### src/rtl/uart_rx_deser_v2.sv
// UART RX deserializer: collects mid-bit samples into a right-aligned word of runtime length.
// Optional expected-parity output is enabled by defining UART_RX_DESER_PARITY_EN.
module uart_rx_deser_v2 #(
  parameter int unsigned MAX_DATA_WIDTH = 9,
  parameter int unsigned PRESCALE_BITS  = 6,
  parameter int unsigned LEN_BITS       = 4
) (
  input  logic                      CLK,
  input  logic                      RST,
  input  logic                      deser_en,
  input  logic                      sampled_bit,
  input  logic [PRESCALE_BITS-1:0]  edge_cnt,
  input  logic [PRESCALE_BITS-1:0]  Prescale,
  input  logic [LEN_BITS-1:0]       data_len,
  input  logic                      msb_first,
  input  logic                      clear,
`ifdef UART_RX_DESER_PARITY_EN
  input  logic                      par_type,
  output logic                      par_bit,
`endif
  output logic [MAX_DATA_WIDTH-1:0] P_DATA,
  output logic                      data_valid,
  output logic                      deser_busy,
  output logic                      len_err
);

  typedef enum logic [1:0] {S_IDLE, S_SHIFT, S_DONE} state_t;

  state_t                    r_state;
  logic [LEN_BITS-1:0]       r_count;
  logic [LEN_BITS-1:0]       r_len;
  logic                      r_msb;
  logic [MAX_DATA_WIDTH-1:0] r_shadow;

  logic                      w_stb;
  logic                      w_len_bad;
  logic                      w_accept;
  logic                      w_last;
  logic [LEN_BITS-1:0]       w_len;
  logic                      w_msb;
  logic [LEN_BITS-1:0]       w_cnt;
  logic [LEN_BITS-1:0]       w_cnt_nxt;
  logic [LEN_BITS-1:0]       w_idx;
  logic [MAX_DATA_WIDTH-1:0] w_shadow_nxt;

  // Prescale below 2 has no usable mid-bit point, so it never strobes.
  assign w_stb     = deser_en && (Prescale >= PRESCALE_BITS'(2)) &&
                     (edge_cnt == Prescale - PRESCALE_BITS'(1));
  assign w_len_bad = (data_len == '0) || (data_len > LEN_BITS'(MAX_DATA_WIDTH));
  assign w_accept  = w_stb && ((r_state == S_SHIFT) || ((r_state == S_IDLE) && !w_len_bad));
  assign w_last    = (w_cnt_nxt == w_len);

  // In IDLE the frame parameters come straight from the inputs (first bit of a frame).
  always_comb begin
    w_len        = r_len;
    w_msb        = r_msb;
    w_cnt        = r_count;
    w_shadow_nxt = r_shadow;
    if (r_state == S_IDLE) begin
      w_len        = data_len;
      w_msb        = msb_first;
      w_cnt        = '0;
      w_shadow_nxt = '0;
    end
    w_cnt_nxt = w_cnt + LEN_BITS'(1);
    w_idx     = w_msb ? (w_len - w_cnt - LEN_BITS'(1)) : w_cnt;
    for (int i = 0; i < int'(MAX_DATA_WIDTH); i++) begin
      if (LEN_BITS'(i) == w_idx) w_shadow_nxt[i] = sampled_bit;
    end
  end

  always_ff @(posedge CLK or negedge RST) begin
    if (!RST) begin
      r_state    <= S_IDLE;
      r_count    <= '0;
      r_len      <= '0;
      r_msb      <= 1'b0;
      r_shadow   <= '0;
      P_DATA     <= '0;
      data_valid <= 1'b0;
      deser_busy <= 1'b0;
      len_err    <= 1'b0;
`ifdef UART_RX_DESER_PARITY_EN
      par_bit    <= 1'b0;
`endif
    end else begin
      data_valid <= 1'b0;
      len_err    <= 1'b0;
      if (clear || !deser_en) begin
        r_state    <= S_IDLE;
        r_count    <= '0;
        r_shadow   <= '0;
        deser_busy <= 1'b0;
      end else begin
        case (r_state)
          S_IDLE, S_SHIFT: begin
            if (w_accept) begin
              if (r_state == S_IDLE) begin
                r_len <= data_len;
                r_msb <= msb_first;
              end
              // Publishing on the consuming edge makes P_DATA/data_valid visible during DONE.
              if (w_last) begin
                r_state    <= S_DONE;
                r_count    <= '0;
                r_shadow   <= '0;
                P_DATA     <= w_shadow_nxt;
                data_valid <= 1'b1;
                deser_busy <= 1'b0;
`ifdef UART_RX_DESER_PARITY_EN
                par_bit    <= (^w_shadow_nxt) ^ par_type;
`endif
              end else begin
                r_state    <= S_SHIFT;
                r_count    <= w_cnt_nxt;
                r_shadow   <= w_shadow_nxt;
                deser_busy <= 1'b1;
              end
            end else if (w_stb && (r_state == S_IDLE)) begin
              len_err <= 1'b1;
            end
          end
          S_DONE:  r_state <= S_IDLE;
          default: r_state <= S_IDLE;
        endcase
      end
    end
  end

endmodule

### config.mk
export PLATFORM = asap7
export DESIGN_NAME = uart_rx_deser_v2
export DESIGN_NICKNAME = d
export VERILOG_FILES = /design/src/rtl/uart_rx_deser_v2.sv
export SDC_FILE = /design/constraint.sdc
export NUM_CORES = 1
export LEC_CHECK = 0
export BUFFER_PORTS_ARGS = -buffer_cell BUFx2_ASAP7_75t_R
export CORE_ASPECT_RATIO = 0.9
export CORE_UTILIZATION = 60
export CORNER = TC
export CTS_BUF_LIST = BUFx16f_ASAP7_75t_R
export DETAILED_ROUTE_END_ITERATION = 10
export PLACE_DENSITY = 0.93
export SYNTH_ARGS = -nofsm -noshare
export SYNTH_HDL_FRONTEND = slang
export SYNTH_SLANG_ARGS = --single-unit
### constraint.sdc
# times in ps, capacitances in fF
create_clock -name CLK -period 560 [get_ports CLK]
set_input_delay 112 -clock CLK [delete_from_list [all_inputs] [get_ports CLK]]
set_output_delay 112 -clock CLK [all_outputs]
set_load 5 [all_outputs]
# ---- Yosys cells after proc, flatten, opt, wreduce, memory -nomap -nowiden
# Cells that the tools add are included.
dict set report totals {
  regBits 32
  latchBits 0
  ramBits 0
  rom_bits 0
  input_bits 22
  output_inout_bits 12
  word_cells 85
  mem_count 0
}
dict set report op_classes {
  add_sub_neg 4
  multipliers 0
  n_div 0
  order_cmp 2
  eq_ne 12
  shift 0
  n_mux 38
  bitwise_logic 1
  reduce_logical 19
}
# operator n
set op_table {}
lappend op_table {{9-bit 2-to-1 mux} 5}
lappend op_table {{4-bit 2-to-1 mux} 7}
lappend op_table {{1-bit 2-to-1 mux} 22}
lappend op_table {{3-bit by 4-bit equality test with 1-bit output (first input constant)} 4}
lappend op_table {{2-bit by 4-bit equality test with 1-bit output (first input constant)} 2}
lappend op_table {{4-bit logical NOT} 2}
lappend op_table {{2-bit 2-to-1 mux} 4}
lappend op_table {{6-bit equality test} 1}
lappend op_table {{6-bit by 2-bit >= comparator with 1-bit output (second input constant)} 1}
lappend op_table {{6-bit by 1-bit subtractor with 6-bit output (second input constant)} 1}
lappend op_table {{1-bit logical AND} 5}
lappend op_table {{4-bit by 1-bit adder with 4-bit output (second input constant)} 1}
lappend op_table {{1-bit by 4-bit equality test with 1-bit output (first input constant)} 1}
lappend op_table {{4-bit equality test} 1}
lappend op_table {{4-bit equality test (first input constant)} 1}
lappend op_table {{4-bit greater-than comparator (second input constant)} 1}
lappend op_table {{4-bit AND reduction} 1}
lappend op_table {{2-bit nonzero test} 2}
lappend op_table {{4-bit by 1-bit subtractor with 4-bit output (second input constant)} 1}
lappend op_table {{4-bit subtractor} 1}
lappend op_table {{1-bit logical OR} 3}
lappend op_table {{3-bit inequality test (second input constant)} 1}
lappend op_table {{3-bit AND reduction} 1}
lappend op_table {{2-bit by 1-bit equality test with 1-bit output (second input constant)} 1}
lappend op_table {{other kinds (5)} 6}

# ---- Logic depth before layout (Yosys ltp)
dict set report logic_depth {
  ltp_word 11
  depth_mapped 12
  mapped_depth_nobuf 10
}

# ---- Worst setup path after synthesis
# Ideal clock, no wire load.
dict set report synth_path {
  path_kind {in2reg}
  startpoint {input data_len[0]}
  endpoint {register P_DATA[0]}
  setup_ps 19.0
  arrival_time_ps 431.7
  t_required_ps 541.0
  slack_ps 109.3
  path_stages 9
  path_buffers 0
  cell_sequence {NAND3x1 > OA31x2 > FAx1 > AOI21x1 > AO31x2 > AND4x1 > AND3x1 > AND2x2 > OA31x2}
}
dict set report synth_between {
  elab_chain_len 7
  elab_cells_between_ends 15
  classes_between {2 x add/sub; 1 x order compare; 1 x eq/ne; 3 x mux; 8 x reduce/logical}
}
# item line_no
set synth_lines {}
lappend synth_lines {{start: declaration} 14} ;# input logic [LEN_BITS-1:0] data_len,
lappend synth_lines {{parallel branches: the longest is 7 deep, another holds 4-bit subtractor} n/a}
lappend synth_lines {{end signal: assignment} 107} ;# P_DATA <= w_shadow_nxt;
lappend synth_lines {{end: declaration} 21} ;# output logic [MAX_DATA_WIDTH-1:0] P_DATA,
# Several ways; the timed one is not identified.
# A chain may end at the register's enable or synchronous reset.

# ---- Worst setup path in the final report
dict set report layout_path {
  startpoint {register r_state[1]}
  endpoint {register P_DATA[0]}
}
dict set report layout_between {
  elab_chain_len 7
  elab_cells_between_ends 18
  classes_between {3 x add/sub; 2 x eq/ne; 6 x mux; 7 x reduce/logical}
}
# item line_no
set layout_lines {}
lappend layout_lines {{start: declaration} 29} ;# state_t r_state;
lappend layout_lines {{start signal: assignment} 74} ;# r_state <= S_IDLE;
lappend layout_lines {{start signal: assignment} 90} ;# r_state <= S_IDLE;
lappend layout_lines {{start signal: assignment} 104} ;# r_state <= S_DONE;
lappend layout_lines {{2-bit logical NOT} {50, 59, 95}}
lappend layout_lines {{4-bit 2-to-1 mux, on equally long branches} n/a}
lappend layout_lines {{4-bit subtractor} 66} ;# w_idx = w_msb ? (w_len - w_cnt - LEN_BITS'(1)) : w_cnt;
lappend layout_lines {{4-bit by 1-bit subtractor with 4-bit output} 66}
lappend layout_lines {{4-bit 2-to-1 mux} 66}
lappend layout_lines {{4-bit logical NOT} 68} ;# if (LEN_BITS'(i) == w_idx) w_shadow_nxt[i] = sampled_bit;
lappend layout_lines {{1-bit 2-to-1 mux} 68}
# Several ways; a longest one is shown, not always the timed one.

==> results.json <==
{
  "status": "completed",
  "dieArea_um2": 104,
  "grt_pass1_wl_mm": 1.30,
  "hold_buffers": 0,
  "start_kind": "flip-flop",
  "die_x_um": 10.6,
  "clkPwrFrac_pct": 52.5,
  "hold_violations": 0,
  "syn_inst": 292,
  "grt_start_max_net_pins": 33,
  "root_buffer": "BUFx16f",
  "cp_max_fo": 21,
  "ys_types": 48,
  "areaGrowthSynthToFinish_pct": 14.4,
  "grt_usage_pct": 9.54,
  "final_antenna_net_count": 0,
  "gp_congestion": 0.564,
  "synth_compound_area_share_pct": 30.0,
  "cts_tree": "done",
  "synthSimpleGateAreaFrac_pct": 24.3,
  "hold_class": "flip-flop to flip-flop",
  "hpwlAfterDp_um": 591,
  "synth-adder-area-share_pct": 0.506,
  "worst_pin_slew_ps": 147,
  "die_y_um": 9.78,
  "cts_made_buffers": 5,
  "n_fill_cell": 315,
  "initial_core_util_pct": 62.2,
  "path_common_cell": "OA31x2",
  "worst-path-buf-inv": 0,
  "pre_cts_ws_ps": 59.1,
  "path_cells": "AND2x4 > OA31x2 > FAx1 > AOI21x1 > AO31x2 > AND4x1 > AND3x1 > AND2x2 > OA31x2",
  "critPathKind": "flip-flop to flip-flop",
  "cts.clk_slew.worst_paths_ps": 10,
  "syn_area_um2": 40.4,
  "vias": 2959,
  "peakVddDrop_uv": 1650,
  "switchingPower_uw": 57.0,
  "coreArea_um2": 64.9,
  "drtIter0Drc": 70,
  "drive_gt1_share_pct": 33.4,
  "cap_violations": 0,
  "grt_overflow": 0,
  "end_kind": "flip-flop",
  "setup_violations": 0,
  "pwr-share-comb_pct": 20.8,
  "rows": 28,
  "syn_area_per_cell_um2": 0.138,
  "routedWlPerCell_um": 1.91,
  "htreeDepth": 2,
  "cts_setup_buffers": 0,
  "drc": 0,
  "fmax_ghz": 2.00,
  "skew_ps": 2.61,
  "drv_slew": 0,
  "grt_pass1_vias": 2822,
  "rsz0062_at_grt": "no",
  "required_ps": 581,
  "worst_path_largest_cell_delay_ps": 98,
  "finalWirelength_um": 776,
  "diodes": 0,
  "clk_latency_ps": 40,
  "power_density_mw_per_mm2": 3980,
  "synthXorXnorAreaFrac_pct": 5.99,
  "viasPerCell": 7.29,
  "cts_sinks": 32,
  "ys.flop_type": "DFFASRHQNx1",
  "intPower_uw": 127,
  "ys_seq_area_share_pct": 30.0,
  "pwr-share-seq_pct": 26.7,
  "synth_warnings": 1,
  "clk_path_buf_depth": 2,
  "worst_slack_ps": 61.2,
  "io_buffers": 33,
  "maxSlewHeadroom_pct": 54.1,
  "p_leak_nw": 34.6,
  "async_flop_share_pct": 100,
  "synth_comb_area_leader": "compound AO/OA/AOI/OAI gates",
  "top_level_ports": 34,
  "tns_ps": 0,
  "slowest_stage": "DFFASRHQNx1",
  "min_period_over_period_pct": 89.1,
  "switching_share_pct": 31.0,
  "ys_ff_latch": 32,
  "min_period_ps": 499,
  "ctsResizeCount": 0,
  "crit_family": "simple AND/OR/NAND/NOR gates",
  "nets": 372,
  "first_pass_iters": 6,
  "cp.arrival_ps": 520
}
==> through the flow <==
| step | power (mW) | instances | util (%) | cell area [um2] | hold WS, ps |
|---|---|---|---|---|---|
| floorplan | 0.0802 | 323 | - | 41.7 | 55.1 |
| global placement | 0.0867 | 398 | 68.3 | 44.4 | 57.0 |
| detailed placement | 0.0876 | 398 | 68.3 | 44.4 | 58.4 |
| CTS | 0.183 | 406 | 71.1 | 46.2 | 58.3 |
| global route | 0.188 | 406 | 71.1 | 46.2 | 60.1 |
| finish | 0.184 | 406 | 71.1 | 46.2 | 57.6 |
==> per-layer routing <==
layer	routed length, um	vias to the layer above	track usage [%]
M1	-	1113	-
M2	247	1570	20.8
M3	413	257	20.3
M4	105	19	3.51
M5	10	0	1.59
M6	0	0	0
M7	0	-	0
==> layout make-up <==
cell class	instances	area, um2	area share, %
Timing Repair Buffer	36	2.73	5.90
Multi-Input combinational cell	199	24.5	53.1
Tie cell	32	1.40	3.03
Clock buffer	5	1.60	3.47
Clock inverter	3	0.219	0.474
Inverter	43	1.94	4.20
Sequential cell	32	12.1	26.3
Tap cell	56	1.63	3.54
==> cells by family (layout without fill, tap and decap cells) <==
family                   after synthesis  count (layout)
AO/OA/AOI/OAI                         86              86
XOR/XNOR                              15              15
adder cells (fa/ha/maj)                1               1
buffers and inverters                 60              87
flip-flops                            32              32
other                                  1              32
AND/OR/NAND/NOR                       97              97
==> synthesized netlist by cell type, types with 4 or more instances <==
master | number | area [um2]
OR2x2 | 5 | 0.437
AOI21x1 | 10 | 1.17
AO221x1 | 5 | 0.729
AO31x2 | 4 | 0.933
OA21x2 | 8 | 0.816
OR4x1 | 4 | 0.408
NOR2x1 | 8 | 0.700
AO32x1 | 5 | 0.583
NAND2x1 | 14 | 1.22
AND4x1 | 7 | 0.714
AOI211x1 | 8 | 1.40
OA31x2 | 10 | 2.19
OR3x1 | 10 | 0.875
BUFx2 | 7 | 0.510
AO21x1 | 11 | 0.962
DFFASRHQNx1 | 32 | 12.1
INVx1 | 42 | 1.84
XOR2x2 | 7 | 1.12
OAI21x1 | 10 | 1.17
AND3x1 | 18 | 1.57
XNOR2x2 | 7 | 1.12
BUFx6f | 5 | 0.729
AND2x2 | 18 | 1.57
==> path summary, 6_finish.rpt <==
kind | start | to | slack [ps] | depth (start not counted)
max in group asynchronous | RST | P_DATA[6]$_DFFE_PN0P_ | 430 | 1
worst min register to register | P_DATA[1]$_DFFE_PN0P_ | P_DATA[1]$_DFFE_PN0P_ | 58 | 1
min in group asynchronous | RST | r_len[1]$_DFFE_PN0P_ | 95 | 1
worst max register to register | r_state[1]$_DFFE_PN0P_ | P_DATA[0]$_DFFE_PN0P_ | 61 | 9
worst min-delay path | P_DATA[1]$_DFFE_PN0P_ | P_DATA[1]$_DFFE_PN0P_ | 58 | 1
worst max-delay path | r_state[1]$_DFFE_PN0P_ | P_DATA[0]$_DFFE_PN0P_ | 61 | 9
==> sequential cells by signal, summed over array words and instances, names as in the netlist <==
| signal | flops |
|---|---|
| r_msb | 1 |
| data_valid | 1 |
| deser_busy | 1 |
| P_DATA | 9 |
| r_len | 4 |
| len_err | 1 |
| r_count | 4 |
| r_shadow | 9 |
| r_state | 2 |
==> power groups by stage <==
stage	logic [mW]	registers [mW]	clock network [mW]
2_1_floorplan	0.0318	0.0483	0
3_3_place_gp	0.0370	0.0497	0
3_5_place_dp	0.0378	0.0498	0
4_1_cts	0.0379	0.0491	0.0964
5_1_grt	0.0398	0.0492	0.0987
6_report	0.0382	0.0490	0.0965
==> cells in the final DEF, fill, tap and decap left out, types with 2 or more instances in the layout <==
cell type,Yosys,routed
OAI21x1,10,10
NOR3x1,3,3
AO32x1,5,5
AO22x1,3,3
NAND2x1,14,14
OR2x2,5,5
OA21x2,8,8
AO221x1,5,5
OR3x1,10,10
INVx1,42,42
OA211x2,3,3
AOI22x1,3,3
BUFx16f,0,5
AOI21x1,10,10
BUFx2,7,33
DFFASRHQNx1,32,32
AO21x1,11,11
NAND3x1,2,2
OA31x2,10,10
XNOR2x2,7,7
BUFx3,3,2
OR4x1,4,4
AND2x2,18,18
NOR2x1,8,8
AND4x1,7,7
XOR2x2,7,7
AOI211x1,8,8
AO31x2,4,4
AND5x2,2,2
TIEHIx1,1,32
AND3x1,18,18
(Power assumes the default switching activity.)
